[config.mk]
export PLATFORM = asap7
export DESIGN_NAME = uart_tx_fifo
export DESIGN_NICKNAME = d
export VERILOG_FILES = /design/src/rtl/uart_tx_fifo.sv
export SDC_FILE = /design/constraint.sdc
export NUM_CORES = 1
export LEC_CHECK = 0
export BUFFER_PORTS_ARGS = -buffer_cell BUFx4_ASAP7_75t_R
export CAP_MARGIN = 20
export CORE_MARGIN = 1
export CORE_UTILIZATION = 30
export CORNER = TC
export CTS_CLUSTER_SIZE = 8
export DETAILED_ROUTE_END_ITERATION = 6
export PLACE_DENSITY = 0.55
export SETUP_SLACK_MARGIN = 2.0
export SLEW_MARGIN = 10
export SYNTH_ARGS = -nofsm -noshare
export SYNTH_HDL_FRONTEND = slang
export SYNTH_SLANG_ARGS = --single-unit
[constraint.sdc]
# times in ps, capacitances in fF
create_clock -name clk -period 980 [get_ports clk]
set_input_delay 98 -clock clk [delete_from_list [all_inputs] [get_ports clk]]
set_output_delay 98 -clock clk [all_outputs]
set_load 2 [all_outputs]
[src/rtl/uart_tx_fifo.sv]
// Buffered 8N1 UART transmitter: a write-strobe FIFO feeding a start/data/stop
// serialiser whose bit period is clk_freq / uart_baud_rate clock cycles.
module uart_tx_fifo #(
  parameter int clk_freq       = 50000000,
  parameter int uart_baud_rate = 9600,
  parameter int fifo_depth     = 16
) (
  input  logic       clk,
  input  logic       rst,
  input  logic [7:0] tx_data,
  input  logic       tx_wr,
  output logic       tx_full,
  output logic       tx_empty,
  output logic       tx_busy,
  output logic       tx_ovf,
  output logic       UartTx
);

  localparam int DIV        = clk_freq / uart_baud_rate;
  localparam int CNT_W      = (DIV > 2) ? $clog2(DIV) : 1;
  localparam int PTR_W      = (fifo_depth > 2) ? $clog2(fifo_depth) : 1;
  localparam int FIFO_CNT_W = PTR_W + 1;

  localparam logic [CNT_W-1:0]      BAUD_LAST = CNT_W'(DIV - 1);
  localparam logic [FIFO_CNT_W-1:0] FIFO_FULL = FIFO_CNT_W'(fifo_depth);

  if (DIV < 2) begin : g_bad_div
    $error("uart_tx_fifo: clk_freq / uart_baud_rate must be at least 2");
  end

  if (fifo_depth < 2 || (fifo_depth & (fifo_depth - 1)) != 0) begin : g_bad_depth
    $error("uart_tx_fifo: fifo_depth must be a power of two, at least 2");
  end

  typedef enum logic [1:0] {
    IDLE,
    START,
    DATA,
    STOP
  } state_t;

  state_t                state;
  state_t                state_next;
  logic [CNT_W-1:0]      baud_cnt;
  logic [2:0]            bit_idx;
  logic [7:0]            shift_reg;
  logic [7:0]            mem [fifo_depth];
  logic [PTR_W-1:0]      wr_ptr;
  logic [PTR_W-1:0]      rd_ptr;
  logic [FIFO_CNT_W-1:0] count;
  logic [FIFO_CNT_W-1:0] count_next;
  logic                  wr_accept;
  logic                  pop;
  logic                  bit_done;
  logic                  line_next;

  assign bit_done  = (baud_cnt == BAUD_LAST);
  assign wr_accept = tx_wr && !tx_full;
  assign tx_busy   = (state != IDLE) || !tx_empty;

  always_ff @(posedge clk) begin
    if (rst) begin
      state <= IDLE;
    end else begin
      state <= state_next;
    end
  end

  always_comb begin
    state_next = state;
    case (state)
      IDLE:    if (!tx_empty) state_next = START;
      START:   if (bit_done) state_next = DATA;
      DATA:    if (bit_done && bit_idx == 3'd7) state_next = STOP;
      STOP:    if (bit_done) state_next = tx_empty ? IDLE : START;
      default: state_next = IDLE;
    endcase
  end

  // The line value is registered, so it trails the state by one cycle; every
  // bit slot is still exactly DIV cycles wide.
  always_comb begin
    pop       = 1'b0;
    line_next = 1'b1;
    case (state)
      IDLE:    pop = !tx_empty;
      START:   line_next = 1'b0;
      DATA:    line_next = shift_reg[0];
      STOP:    pop = bit_done && !tx_empty;
      default: line_next = 1'b1;
    endcase
  end

  always_ff @(posedge clk) begin
    if (rst) begin
      baud_cnt  <= '0;
      bit_idx   <= 3'd0;
      shift_reg <= 8'h00;
      UartTx    <= 1'b1;
    end else begin
      UartTx <= line_next;
      if (pop) begin
        shift_reg <= mem[rd_ptr];
        baud_cnt  <= '0;
        bit_idx   <= 3'd0;
      end else if (state != IDLE) begin
        if (bit_done) begin
          baud_cnt <= '0;
          if (state == DATA) begin
            shift_reg <= shift_reg >> 1;
            bit_idx   <= bit_idx + 3'd1;
          end
        end else begin
          baud_cnt <= baud_cnt + CNT_W'(1);
        end
      end
    end
  end

  always_ff @(posedge clk) begin
    if (!rst && wr_accept) begin
      mem[wr_ptr] <= tx_data;
    end
  end

  always_comb begin
    count_next = count;
    case ({wr_accept, pop})
      2'b10:   count_next = count + FIFO_CNT_W'(1);
      2'b01:   count_next = count - FIFO_CNT_W'(1);
      default: count_next = count;
    endcase
  end

  // Full/empty are registered from the post-edge count; a write while full is
  // dropped even if a pop frees a slot on that same edge.
  always_ff @(posedge clk) begin
    if (rst) begin
      wr_ptr   <= '0;
      rd_ptr   <= '0;
      count    <= '0;
      tx_full  <= 1'b0;
      tx_empty <= 1'b1;
      tx_ovf   <= 1'b0;
    end else begin
      if (wr_accept) wr_ptr <= wr_ptr + PTR_W'(1);
      if (pop) rd_ptr <= rd_ptr + PTR_W'(1);
      count    <= count_next;
      tx_full  <= (count_next == FIFO_FULL);
      tx_empty <= (count_next == '0);
      tx_ovf   <= tx_wr && tx_full;
    end
  end

endmodule

== Word-level counts from Yosys, hierarchy flattened ==
Memory sizes are Yosys's and may differ from the RTL's. A register that Yosys moved wholly into a read port is not among the register bits.
Index checks and enable logic that the tools add are counted.

* $add $sub $neg: 6
* Multiply operators: 0
* Div/mod/pow operators: 0
* Magnitude comparators: 0
* Eq/ne operators: 12
* Shifts and indexed selects: 0
* Muxes and demuxes: 18
* Bitwise gates (word level): 0
* Reductions and logical operators: 19

{| class="wikitable"
|+ Operators by type and width
! kind !! number
|-
| 8-bit 2-to-1 mux || 4
|-
| 13-bit by 1-bit adder with 13-bit output, second input constant || 1
|-
| 13-bit equality test, second input constant || 1
|-
| 13-bit 2-to-1 mux || 1
|-
| 5-bit one-hot mux with 2 select lines || 1
|-
| 4-bit by 1-bit adder with 4-bit output, second input constant || 2
|-
| 2-bit 2-to-1 mux || 4
|-
| 4-bit 2-to-1 mux || 2
|-
| 2-bit inequality test, second input constant || 4
|-
| 2-bit one-hot mux with 4 select lines || 1
|-
| 2-bit nonzero test || 4
|-
| 2-bit equality test, second input constant || 3
|-
| 3-bit AND reduction || 2
|-
| 5-bit by 1-bit adder with 5-bit output, second input constant || 1
|-
| 5-bit equality test, second input constant || 1
|-
| 1-bit logical AND || 5
|-
| 5-bit zero test || 1
|-
| 5-bit by 1-bit subtractor with 5-bit output, second input constant || 1
|-
| 2-bit by 1-bit equality test with 1-bit output, second input constant || 2
|-
| 1-bit one-hot mux with 2 select lines || 2
|-
| 4-bit AND reduction || 1
|-
| 3-bit by 1-bit adder with 3-bit output, second input constant || 1
|-
| 3-bit equality test, second input constant || 1
|-
| 1-bit zero test || 3
|-
| 4 further kinds || 6
|}

* Register bits after elaboration: 43
* Bits in latches: 0
* Bits in writable memories: 128
* ROM bits: 0
* Bits of input ports: 11
* Output and inout port bits: 5
* Logic and storage cells: 67
* Memories kept: 1

{| class="wikitable"
|+ Memories
! memory !! words !! width !! read ports !! clocked after memory_dff !! write ports !! RTL line !! text
|-
| mem || 16 || 8 || 1 || 1 || 1 || 47 || <nowiki>logic [7:0] mem [fifo_depth];</nowiki>
|}

== Longest topological paths before layout ==
Gate-level depths: netlist of run 1.

* Word-level depth: 6
* Gate-level depth with buffers: 12
* Mapped depth without buffers: 12

== Worst setup path before layout of run 1 ==
No wires, ideal clock.

* Path type: register to register
* Start point: reg baud_cnt[0]
* End point: reg tx_full
* Setup time: 20.6 ps
* Data arrival time: 463.2 ps
* Data required time: 959.4 ps
* Setup slack: 496.2 ps
* Stages on the path, launching flop included: 13
* Buffers on the path: 0
* Clock period less this slack: 483.8 ps
* Cell sequence: DFFHQNx1 OR3x1 OR5x1 OA21x2 OR3x1 INVx1 FAx1 AND5x1 AO21x1 OR3x1 AO31x2 AND3x1 AND4x1

* Word-level cells in the longest chain between the ends: 6
* Elaborated cells between the ends (all ways): 7
* Those cells by class: eq/ne (4); mux (2); reduce/logical (1)

{| class="wikitable"
|+ RTL lines
! item !! RTL line !! text
|-
| from (decl) || 44 || <nowiki>logic [CNT_W-1:0] baud_cnt;</nowiki>
|-
| from (signal assigned) || 114 || <nowiki>baud_cnt <= baud_cnt + CNT_W'(1);</nowiki>
|-
| 13-bit equality test (*) || 57 || <nowiki>assign bit_done = (baud_cnt == BAUD_LAST);</nowiki>
|-
| 1-bit logical AND (*) || 89 || <nowiki>STOP: pop = bit_done && !tx_empty;</nowiki>
|-
| 1-bit one-hot mux with 2 select lines (*) || 85 || <nowiki>case (state)</nowiki>
|-
| 2-bit by 1-bit equality test with 1-bit output or 2-bit equality test (tied branches) || 128 || <nowiki>case ({wr_accept, pop})</nowiki>
|-
| 5-bit one-hot mux with 2 select lines (*) || 128 ||
|-
| 5-bit equality test (*) || 149 || <nowiki>tx_full <= (count_next == FIFO_FULL);</nowiki>
|-
| to (signal assigned) || 149 ||
|-
| to (decl) || 12 || <nowiki>output logic tx_full,</nowiki>
|}

Mark *: on every way between the ends. The rest lies on a longest branch, timed or not.
A chain may end at the register's enable or synchronous reset.

== Worst setup path in the final report of run 1 ==
Same ends and word-level chain as after synthesis.

==> metrics.md, run 1 <==
| Metric | Value |
|---|---|
| Syn Std Cell Area | `about 120 µm²` |
| Core Util, Final | `31.8%` |
| Crit Path Category | `reg2reg` |
| Fraction of layout cells with a size suffix above 1 | `25.6%` |
| Cts repair resizes | `0` |
| Area occupied by multi-input gates | `around 61 µm²` |
| Worst EP arrival | `578 ps` |
| Grt total ovfl | `0` |
| Hold Crit Endpoint | `tx_ovf$_SDFF_PP0_` |
| Vias in the first global route | `6,827` |
| Die H | `22.1 µm` |
| Worst-path cell chain | `OR3x1 > OR5x1 > OA21x2 > OR3x1 > INVx1 > FAx1 > AND5x1 > AO21x1 > OR3x1 > AO31x2 > AND3x1 > AND4x1` |
| P&R area growth vs syn | `5.54%` |
| Final Critical Period | `just over 500 ps` |
| Endpoints failing setup | `0` |
| Gr usage total | `5.79%` |
| Nets | `941` |
| Synth Area per Inst | `0.125 µm²` |
| Highest-count cells in the layout ignoring fill and taps | `174 x DFFHQNx1, 134 x NAND2x1, 96 x AO21x1` |
| Largest net degree at the start of global routing | `58` |
| Post-DP HPWL | `1480 µm` |
| Final hold viol count | `0` |
| Gpl congestion | `0.537` |
| Worst-Margin Slew | `198 ps` |
| Worst skew pair latency | `87 ps` |
| Maxcap violations | `0` |
| Drt wl/cell | `2.11 µm` |
| Io pins | `16` |
| Vias | `between 7,000 and 8,000` |
| Status | `finished clean` |
| Hold depth | `2` |
| First-pass GRT wire length | `3570 µm` |
| Clk buf depth | `2` |
| Initial Utilization | `a little under a third` |
| FF-to-FF setup slack | `477 ps` |
| Clk slew on worst S/H paths | `18 ps` |
| Commonest non-fill, non-tap cell in the layout | `DFFHQNx1` |
| Crit path capture type | `flip-flop` |
| Crit path max fanout | `5` |
| TritonCTS clock tree | `done` |
| Num CTS Buffers | `17` |
| Design Area, Final | `127 µm²` |
| CP Data Required Time | `1055 ps` |
| Via density | `between 7 and 8` |
| Post-synthesis sequential area ratio | `a little over two fifths` |
| Initial DRC Count | `192` |
| Post-route setup TNS | `0 ps` |
| Reg2Reg Depth | `12` |
| Setup bufs post-CTS | `0` |
| RSZ-0062 raised after global routing | `no` |
| Max frequency | `slightly below 2 GHz` |
| Core ar. | `400 µm²` |
| Post-route DRC violation count | `0` |
| CP max-delay cell | `DFFHQNx1` |
| Startpoint types | `flip-flop` |
| R2r startpoint | `baud_cnt[0]$_SDFFE_PP0P_` |
| Max reg flops | `128` |
| Worst VDD drop | `1490 µV` |
| Worst Min Path Start | `tx_wr` |
| Routed WL | `2300 µm` |
| Slew Limit Fails | `0` |
| Chip width | `roughly 22 µm` |
| Pwr/cell area | `5340 mW/mm²` |
| Clock sink count | `around 180` |
| FILL cells | `1,823` |
| Synthesized net count | `975` |
| Syn Inst Count | `963` |
| Yosys warns | `1` |
| End of the worst register-to-register path | `tx_full$_SDFF_PP0_` |
| Register area | `between 50 and 60 µm²` |
| Crit-path max cell delay | `73 ps` |
| Crit path top cell by count | `OR3x1` |
| Die Footprint | `487 µm²` |
| Worst hold slack | `37.4 ps` |
| Cts hold-fix bufs | `0` |
| DP Area | `122 µm²` |
| Final antenna-violating net count | `0` |
| Worst Hold Class | `in2reg` |
| DRT Pass-1 Iters | `3` |
| Distinct cell type count after synthesis | `26` |
| H-tree Lvls | `4` |
| Worst-case clock skew | `6.81 ps` |
| I/O Buffers | `15` |
| P_leak | `119 nW` |
| # diodes | `0` |
| Site row count | `74` |
| Clock Tree Root | `BUFx4` |
| Final period util | `51.3%` |
| Max-slew headroom | `a little under two fifths` |
| Synthesized flop and latch total | `175` |
[through the flow]
step / setup slack, ps / instances / total power, W
CTS: 478 / 1090 / 0.000684
global route: 464 / 1090 / 0.000701
finish: 477 / 1090 / 0.000681
global placement: 477 / 1058 / 0.000495
detailed placement: 474 / 1058 / 0.000495
floorplan: 496 / 963 / 0.000479
[power by group]
group | internal (W) | total, W | leakage [nW] | switching, W
clock network | 0.000104 | 0.000194 | 8.28 | 0.0000891
registers | 0.000270 | 0.000305 | 38.2 | 0.0000350
logic | 0.0000985 | 0.000182 | 72.7 | 0.0000838
[Yosys cell counts]
cell type | n | area (µm²)
AND2x2 | 24 | 2.10
AND2x4 | 1 | 0.146
AND3x1 | 39 | 3.41
AND4x1 | 6 | 0.612
AND5x1 | 3 | 0.350
AO21x1 | 96 | 8.40
AO31x2 | 2 | 0.467
AOI21x1 | 2 | 0.233
BUFx2 | 68 | 4.96
BUFx6f | 2 | 0.292
DFFHQNx1 | 175 | 51.0
FAx1 | 1 | 0.204
INVx1 | 89 | 3.89
NAND2x1 | 134 | 11.7
NAND3x1 | 1 | 0.160
NOR2x1 | 80 | 7.00
NOR3x1 | 1 | 0.160
OA211x2 | 70 | 8.16
OA21x2 | 68 | 6.94
OAI21x1 | 17 | 1.98
OR2x2 | 12 | 1.05
OR3x1 | 48 | 4.20
OR4x1 | 8 | 0.816
OR5x1 | 2 | 0.233
XNOR2x2 | 9 | 1.44
XOR2x2 | 5 | 0.802
[per-layer routing]
metal,GRT usage [%],up-vias,routed length (µm)
M1,-,3130,-
M2,14.4,4322,1050
M3,11.4,230,1110
M4,1.36,32,109
M5,1.12,0,31
M6,0,0,0
M7,0,-,0
[final cells by class]
class                      count  area share, %
clock buffer                  22           3.60
clock inverter                10           1.02
inverter                      89           3.05
multi-input combinational    629           47.5
sequential                   175           40.1
tap                          148           3.39
timing repair buffer          17           1.34
[logic make-up after synthesis]
| kind of cell | after synthesis | synth area share [%] |
|---|---|---|
| simple gates | 359 | 26.5 |
| flops | 175 | 42.3 |
| compound gates | 255 | 21.7 |
| buf+inv | 159 | 7.57 |
| xor+xnor | 14 | 1.86 |
| fa+ha+maj | 1 | 0.169 |
[worst max-delay path by stage]
stage	from	to	slack [ps]	cells after the start
6_report	baud_cnt[0]$_SDFFE_PP0P_	tx_full$_SDFF_PP0_	477	12
4_1_cts	baud_cnt[0]$_SDFFE_PP0P_	tx_full$_SDFF_PP0_	478	12
3_3_place_gp	baud_cnt[0]$_SDFFE_PP0P_	tx_full$_SDFF_PP0_	477	12
2_1_floorplan	baud_cnt[0]$_SDFFE_PP0P_	tx_full$_SDFF_PP0_	496	12
3_5_place_dp	baud_cnt[0]$_SDFFE_PP0P_	tx_full$_SDFF_PP0_	474	12
5_1_grt	baud_cnt[0]$_SDFFE_PP0P_	tx_full$_SDFF_PP0_	464	12
[worst max-delay path, delay by kind of cell (launching register included)]
kind	cells	cell delay [ps]
adder cells (fa/ha/maj)	1	70
AO/OA/AOI/OAI	3	71
buffers and inverters	1	17
flip-flops	1	73
AND/OR/NAND/NOR	7	260
No activity file was read; power rests on OpenSTA's default activity.
==> run 2: changes to the inputs <==
--- a/config.mk
+++ b/config.mk
@@ -12,7 +12,7 @@
 export CORNER = TC
 export CTS_CLUSTER_SIZE = 8
 export DETAILED_ROUTE_END_ITERATION = 6
-export PLACE_DENSITY = 0.55
+export PLACE_DENSITY = 0.57
 export SETUP_SLACK_MARGIN = 2.0
 export SLEW_MARGIN = 10
 export SYNTH_ARGS = -nofsm -noshare
==> constraint.sdc (replaced) <==
# times in ps, capacitances in fF
create_clock -name clk -period 450 [get_ports clk]
set_input_delay 45 -clock clk [delete_from_list [all_inputs] [get_ports clk]]
set_output_delay 45 -clock clk [all_outputs]
set_load 2 [all_outputs]
==> run 2 against run 1 <==
  * Core utilization rose by 0.73 points
  * Via count grew 1.3%
  * Sequential cell count did not move
  * Clock skew up 0.84 ps
  * Cell area increased by 2.3%
  * Die area did not move
  * Combinational power is 150% higher
  * Maximum frequency grew 8.5%
  * Clock-buffer cell count fell by 2
  * Largest power group unchanged
  * The flow now finishes with violations (max-slew violations, negative setup slack)
  * Sequential power rose by 110%
==> metrics.md, run 2 (synthesis gave the netlist of run 1 again) <==
| Metric | Value |
|---|---|
| Crit path capture type | `flip-flop (unchanged)` |
| RSZ-0062 raised after global routing | `yes (was no)` |
| Die Footprint | `487 µm² (unchanged)` |
| P&R area growth vs syn | `7.96% (was 5.54%)` |
| Final Critical Period | `464 ps (was 503 ps)` |
| Chip width | `22.1 µm (unchanged)` |
| Startpoint types | `flip-flop (unchanged)` |
| Maxcap violations | `0 (unchanged)` |
| Max reg flops | `128 (unchanged)` |
| Combinational Power Share | `30.5% (was 26.8%)` |
| Final antenna-violating net count | `0 (unchanged)` |
| Via density | `6.94 (was 7.08)` |
| Clock Tree Root | `BUFx4 (unchanged)` |
| Pwr/cell area | `11,200 mW/mm² (was 5340 mW/mm²)` |
| Slew Limit Fails | `38 (was 0)` |
| First-pass GRT wire length | `3650 µm (was 3570 µm)` |
| CP Data Required Time | `521 ps (was 1055 ps)` |
| Switching share of power | `31.5% (was 30.5%)` |
| DP Worst Slack | `-40.3 ps (was 474 ps)` |
| Gpl congestion | `0.540 (was 0.537)` |
| Post-layout worst setup margin | `-13.8 ps (was 477 ps)` |
| Endpoints failing setup | `2 (was 0)` |
| Grt total ovfl | `0 (unchanged)` |
| Failing checks | `max-slew violations, negative setup slack` |
| P_leak | `123 nW (was 119 nW)` |
| H-tree Lvls | `4 (unchanged)` |
| Largest net degree at the start of global routing | `90 (was 58)` |
| # diodes | `0 (unchanged)` |
| Clk buf depth | `2 (unchanged)` |
| Final hold viol count | `0 (unchanged)` |
| Routed WL | `2320 µm (was 2300 µm)` |
| Fraction of layout cells with a size suffix above 1 | `28.5% (was 25.6%)` |
| DRT Pass-1 Iters | `4 (was 3)` |
| Clock sink count | `175 (unchanged)` |
| Crit path max fanout | `4 (was 5)` |
| Final period util | `103% (was 51.3%)` |
| Worst EP arrival | `535 ps (was 578 ps)` |
| Initial Utilization | `30.2% (unchanged)` |
| Crit path top cell by count | `OR3x1 (unchanged)` |
| Io pins | `16 (unchanged)` |
| Worst-Margin Slew | `348 ps (was 198 ps)` |
| Num CTS Buffers | `17 (unchanged)` |
| Gr usage total | `5.93% (was 5.79%)` |
| Highest-count cells in the layout ignoring fill and taps | `174 x DFFHQNx1, 134 x NAND2x1, 96 x AO21x1 (unchanged)` |
| Post-route setup TNS | `-17.7 ps (was 0 ps)` |
| Worst-path cell chain | `OR3x1 > OR5x1 > OA21x2 > OR3x1 > INVx1 > FAx1 > BUFx3 > AND5x2 > AO21x1 > OR3x1 > AO31x2 > AND3x4 > AND4x1 (was OR3x1 > OR5x1 > OA21x2 > OR3x1 > INVx1 > FAx1 > AND5x1 > AO21x1 > OR3x1 > AO31x2 > AND3x1 > AND4x1)` |
| Seq pwr share | `44.0% (was 44.8%)` |
| Area occupied by multi-input gates | `60.9 µm² (was 60.6 µm²)` |
| Drt wl/cell | `2.06 µm (was 2.11 µm)` |
| Vias in the first global route | `7,120 (was 6,827)` |
| Register area | `51.1 µm² (unchanged)` |
| Clk slew on worst S/H paths | `18 ps (about the same)` |
| Core ar. | `400 µm² (unchanged)` |
| Worst VDD drop | `3060 µV (was 1490 µV)` |
| Worst-case clock skew | `7.65 ps (was 6.81 ps)` |
| Tot Pwr | `0.00146 W (was 0.000681 W)` |
| Crit Path Category | `reg2reg (unchanged)` |
| Max-slew headroom | `-8.82% (was 38.1%)` |
| Die H | `22.1 µm (unchanged)` |
| Worst Hold Class | `in2reg (unchanged)` |
| CP max-delay cell | `DFFHQNx1 (unchanged)` |
| Nets | `977 (was 941)` |
| Internal power | `0.00100 W (was 0.000473 W)` |
| Commonest non-fill, non-tap cell in the layout | `DFFHQNx1 (unchanged)` |
| TritonCTS clock tree | `done (unchanged)` |
| Max frequency | `2.16 GHz (was 1.99 GHz)` |
| Post-route DRC violation count | `0 (unchanged)` |
| P_sw | `0.000460 W (was 0.000208 W)` |
| Initial DRC Count | `199 (was 192)` |
| FILL cells | `1,873 (was 1,823)` |
| Worst skew pair latency | `88 ps (was 87 ps)` |
| Site row count | `74 (unchanged)` |
| Clock power share | `25.5% (was 28.4%)` |
| Vias | `7,817 (was 7,714)` |
| Post-DP HPWL | `1460 µm (was 1480 µm)` |
| I/O Buffers | `15 (unchanged)` |
| Crit-path max cell delay | `54 ps (was 73 ps)` |
| Status | `finished, violations left (was finished clean)` |
==> run 2: cell type report <==
cell class | count | area share [%]
clock buffer | 20 | 2.75
tap | 148 | 3.31
multi-input combinational | 629 | 46.7
sequential | 175 | 39.2
clock inverter | 12 | 1.43
timing repair buffer | 53 | 3.66
inverter | 89 | 2.99
==> run 2: metal layers <==
layer	routed length [µm]	global-route usage [%]	vias up	part of all wire, %
M7	6	0	-	0.26
M6	0	0	2	0
M5	34	1.44	2	1.5
M4	113	1.42	31	4.9
M3	1100	11.5	232	47
M2	1070	14.6	4348	46
M1	-	-	3202	-
==> run 2: worst max-delay path, delay by kind of cell, from the launching register on <==
| kind | cells | cell delay (ps) |
|---|---|---|
| compound gates | 3 | 71 |
| buf+inv | 2 | 42 |
| simple gates | 7 | 227 |
| flops | 1 | 54 |
| fa+ha+maj | 1 | 53 |
==> run 2: path summary, 6_finish.rpt <==
path | slack [ps] | startpoint | end | cells past startpoint
setup / recovery | -14 | baud_cnt[2]$_SDFFE_PP0P_ | tx_full$_SDFF_PP0_ | 13
hold / removal | 5 | tx_data[0] | mem[9][0]$_DFFE_PP_ | 2
setup reg to reg | -14 | baud_cnt[2]$_SDFFE_PP0P_ | tx_full$_SDFF_PP0_ | 13
hold reg to reg | 65 | rd_ptr[0]$_SDFFE_PP0P_ | flip-flop | 2
==> run 2: timing repair <==
item | 4_1_cts | 5_1_grt
setup buffers | 5 | 1
hold buffers | 4 | 6
endpoints found under the setup margin | 2 | 2
cloned | 0 | 0
endpoints found under the hold margin | 7 | 17
resized for setup | 0 | 2
pin swaps | 1 | 1
==> run 2: stage by stage <==
step                      hold WS, ps  util [%]  cells  area (µm²)
after floorplan                  47.6         -    963         121
after detailed placement         65.2      30.8   1078         123
final                            4.60      32.6   1126         130
after CTS                       0.248      32.4   1119         130
after global routing            0.388      32.6   1126         130
after global placement           64.8      30.8   1078         123
==> run 2: power groups by stage <==
stage / combinational, W / clock, W / sequential [W]
after global routing: 0.000471 / 0.000392 / 0.000646
after detailed placement: 0.000430 / 0 / 0.000660
after CTS: 0.000441 / 0.000377 / 0.000643
after floorplan: 0.000391 / 0 / 0.000652
after global placement: 0.000429 / 0 / 0.000660
final: 0.000446 / 0.000373 / 0.000643
==> run 3: changes to the inputs <==
--- a/config.mk
+++ b/config.mk
@@ -5,13 +5,14 @@
 export SDC_FILE = /design/constraint.sdc
 export NUM_CORES = 1
 export LEC_CHECK = 0
-export BUFFER_PORTS_ARGS = -buffer_cell BUFx4_ASAP7_75t_R
+export ABC_AREA = 0
 export CAP_MARGIN = 20
 export CORE_MARGIN = 1
 export CORE_UTILIZATION = 30
 export CORNER = TC
 export CTS_CLUSTER_SIZE = 8
 export DETAILED_ROUTE_END_ITERATION = 6
+export DONT_BUFFER_PORTS = 1
 export PLACE_DENSITY = 0.57
 export SETUP_SLACK_MARGIN = 2.0
 export SLEW_MARGIN = 10
==> run 3 against run 2 <==
  * The flow finishes with violations (negative setup slack)
  * Cell area grew 0.16%
  * Worst hold slack lost 0.38 ps
  * Cell count shrank 0.71%
  * Critical path depth is the same
  * Power grew 3.5%
  * Maximum frequency shrank 0.23%
  * Sequential share of layout area shrank 0.061 points
  * Die area is the same
  * Sequential power is essentially flat
  * Non-clock buffer count shrank 8
  * Global-route usage shrank 0.17 points
  * Largest cell class unchanged
==> metrics.md, run 3 (synthesis gave the netlist of run 1 again) <==
| Metric | Value |
|---|---|
| Maxcap violations | `0 (unchanged)` |
| Post-layout worst setup margin | `-14.8 ps (was -13.8 ps)` |
| Initial Utilization | `30.2% (unchanged)` |
| Chip width | `22.1 µm (unchanged)` |
| RSZ-0062 raised after global routing | `yes (unchanged)` |
| I/O Buffers | `0 (was 15)` |
| Worst EP arrival | `540 ps (was 535 ps)` |
| Core ar. | `400 µm² (unchanged)` |
| Clock sink count | `175 (unchanged)` |
| Endpoints failing setup | `2 (unchanged)` |
| Reg2Reg Depth | `13 (unchanged)` |
| DP Worst Slack | `-22.7 ps (was -40.3 ps)` |
| First-pass GRT wire length | `3570 µm (was 3650 µm)` |
| Io pins | `16 (unchanged)` |
| Gr usage total | `5.76% (was 5.93%)` |
| Max-slew headroom | `35.5% (was -8.82%)` |
| Slew Limit Fails | `0 (was 38)` |
| Clk buf depth | `2 (unchanged)` |
| Final Critical Period | `465 ps (was 464 ps)` |
| Grt total ovfl | `0 (unchanged)` |
| Final hold viol count | `0 (unchanged)` |
| Highest-count cells in the layout ignoring fill and taps | `174 x DFFHQNx1, 134 x NAND2x1, 96 x AO21x1 (unchanged)` |
| Crit path top cell by count | `OR3x1 (unchanged)` |
| Worst VDD drop | `3940 µV (was 3060 µV)` |
| CP max-delay cell | `DFFHQNx1 (unchanged)` |
| Dpl cells | `1,063 (was 1,078)` |
| H-tree Lvls | `4 (unchanged)` |
| Commonest non-fill, non-tap cell in the layout | `DFFHQNx1 (unchanged)` |
| Worst Min Path Start | `tx_wr (was tx_data[0])` |
| Cell family with most CP delay | `simple AND/OR/NAND/NOR gates (unchanged)` |
| WP buf/inv | `2 (unchanged)` |
| Core Util, Final | `32.6% (about the same)` |
| Vias in the first global route | `6,825 (was 7,120)` |
| Fraction of layout cells with a size suffix above 1 | `27.8% (was 28.5%)` |
| Crit path capture type | `flip-flop (unchanged)` |
| Clock Tree Root | `BUFx4 (unchanged)` |
| CP Data Required Time | `525 ps (was 521 ps)` |
| Vias | `7,821 (was 7,817)` |
| Hold depth | `3 (was 2)` |
| Max frequency | `2.15 GHz (was 2.16 GHz)` |
| # diodes | `0 (unchanged)` |
| DRT Pass-1 Iters | `4 (unchanged)` |
| Pwr/cell area | `11,600 mW/mm² (was 11,200 mW/mm²)` |
| Final period util | `103% (about the same)` |
| R2r startpoint | `baud_cnt[1]$_SDFFE_PP0P_ (was baud_cnt[2]$_SDFFE_PP0P_)` |
| Post-DP HPWL | `1430 µm (was 1460 µm)` |
| Post-route DRC violation count | `0 (unchanged)` |
| Site row count | `74 (unchanged)` |
| Crit Path Category | `reg2reg (unchanged)` |
| Nets | `969 (was 977)` |
| Final antenna-violating net count | `0 (unchanged)` |
| Worst-path cell chain | `OR3x1 > OR5x1 > OA21x2 > OR3x1 > INVx1 > FAx1 > BUFx3 > AND5x1 > AO21x1 > OR3x1 > AO31x2 > AND3x4 > AND4x1 (was OR3x1 > OR5x1 > OA21x2 > OR3x1 > INVx1 > FAx1 > BUFx3 > AND5x2 > AO21x1 > OR3x1 > AO31x2 > AND3x4 > AND4x1)` |
| Crit path max fanout | `4 (unchanged)` |
| Hold Crit Endpoint | `wr_ptr[1]$_SDFFE_PP0P_ (was mem[9][0]$_DFFE_PP_)` |
| Via density | `7.00 (was 6.94)` |
| Clk slew on worst S/H paths | `18 ps (about the same)` |
| Initial DRC Count | `153 (was 199)` |
| Worst-Margin Slew | `206 ps (was 348 ps)` |
| TritonCTS clock tree | `done (unchanged)` |
| Worst Hold Class | `in2reg (unchanged)` |
| Largest net degree at the start of global routing | `72 (was 90)` |
| Worst skew pair latency | `88 ps (about the same)` |
| Worst-case clock skew | `7.90 ps (was 7.65 ps)` |
| P_leak | `123 nW (about the same)` |
| Crit-path max cell delay | `54 ps (about the same)` |
| Post-route setup TNS | `-18.4 ps (was -17.7 ps)` |
| Routed WL | `2270 µm (was 2320 µm)` |
| End of the worst register-to-register path | `tx_full$_SDFF_PP0_ (unchanged)` |
| Die H | `22.1 µm (unchanged)` |
| Gpl congestion | `0.532 (was 0.540)` |
| P&R area growth vs syn | `8.12% (was 7.96%)` |
| Max reg flops | `128 (unchanged)` |
| Startpoint types | `flip-flop (unchanged)` |
| FF-to-FF setup slack | `-15 ps (was -14 ps)` |
| Failing checks | `negative setup slack (was max-slew violations, negative setup slack)` |
| Final std cells w/o fill | `1,118 (was 1,126)` |
| Die Footprint | `487 µm² (unchanged)` |
| Drt wl/cell | `2.03 µm (was 2.06 µm)` |
| Status | `finished, violations left (unchanged)` |
| WP depth | `13 (unchanged)` |
| Num CTS Buffers | `17 (unchanged)` |
## run 3: repair_timing
action | CTS | global route
endpoints found under the setup margin | 2 | 2
hold buffers | 16 | 0
gates resized for setup | 0 | 1
setup buffers | 7 | 0
endpoints found under the hold margin | 135 | 0
gates cloned | 0 | 0
pin swaps | 1 | 1
## run 3: routing by layer
metal / vias to the layer above / global-route usage [%] / wire, µm / part of all wire [%]
M6: 0 / 0 / 0 / 0
M7: - / 0 / 0 / 0
M1: 3186 / - / - / -
M5: 0 / 0.957 / 23 / 1.0
M4: 22 / 1.53 / 123 / 5.4
M2: 4342 / 14.6 / 1060 / 47
M3: 271 / 11.0 / 1070 / 47
## run 3: layout make-up
| class | instances | area (µm²) |
|---|---|---|
| Fill cell | 1804 | 270 |
| Multi-Input combinational cell | 629 | 60.7 |
| Sequential cell | 175 | 51.1 |
| Clock buffer | 23 | 4.84 |
| Tap cell | 148 | 4.32 |
| Inverter | 89 | 3.89 |
| Timing Repair Buffer | 45 | 3.76 |
| Clock inverter | 9 | 2.00 |
## run 3: worst max-delay path by stage
stage                                   startpoint                  to  slack (ps)
final                     baud_cnt[1]$_SDFFE_PP0P_  tx_full$_SDFF_PP0_         -15
after global routing      baud_cnt[0]$_SDFFE_PP0P_  tx_full$_SDFF_PP0_         -26
after CTS                 baud_cnt[1]$_SDFFE_PP0P_  tx_full$_SDFF_PP0_         -14
after detailed placement  baud_cnt[0]$_SDFFE_PP0P_  tx_full$_SDFF_PP0_         -23
after global placement    baud_cnt[0]$_SDFFE_PP0P_  tx_full$_SDFF_PP0_         -19
after floorplan           baud_cnt[0]$_SDFFE_PP0P_  tx_full$_SDFF_PP0_         -28
## run 3: tightest hold or removal path, cell delays in order
cell    delay (ps)
AND2x2          21
AO21x1          21
AND3x1          16
## run 3: per-stage QoR
stage               hold WS (ps)  power (W)  cell area (µm²)
finish                      4.22    0.00151              131
global route               0.439    0.00156              131
CTS                        0.909    0.00152              130
detailed placement          43.5    0.00108              122
floorplan                   47.6    0.00104              121
global placement            43.6    0.00108              122
## run 3: power by group
part	leakage, nW	switching (W)	internal, W	total, W
clock network	8.46	0.000190	0.000237	0.000427
logic	76.8	0.000210	0.000233	0.000444
registers	38.2	0.0000551	0.000587	0.000642
total	123	0.000455	0.00106	0.00151
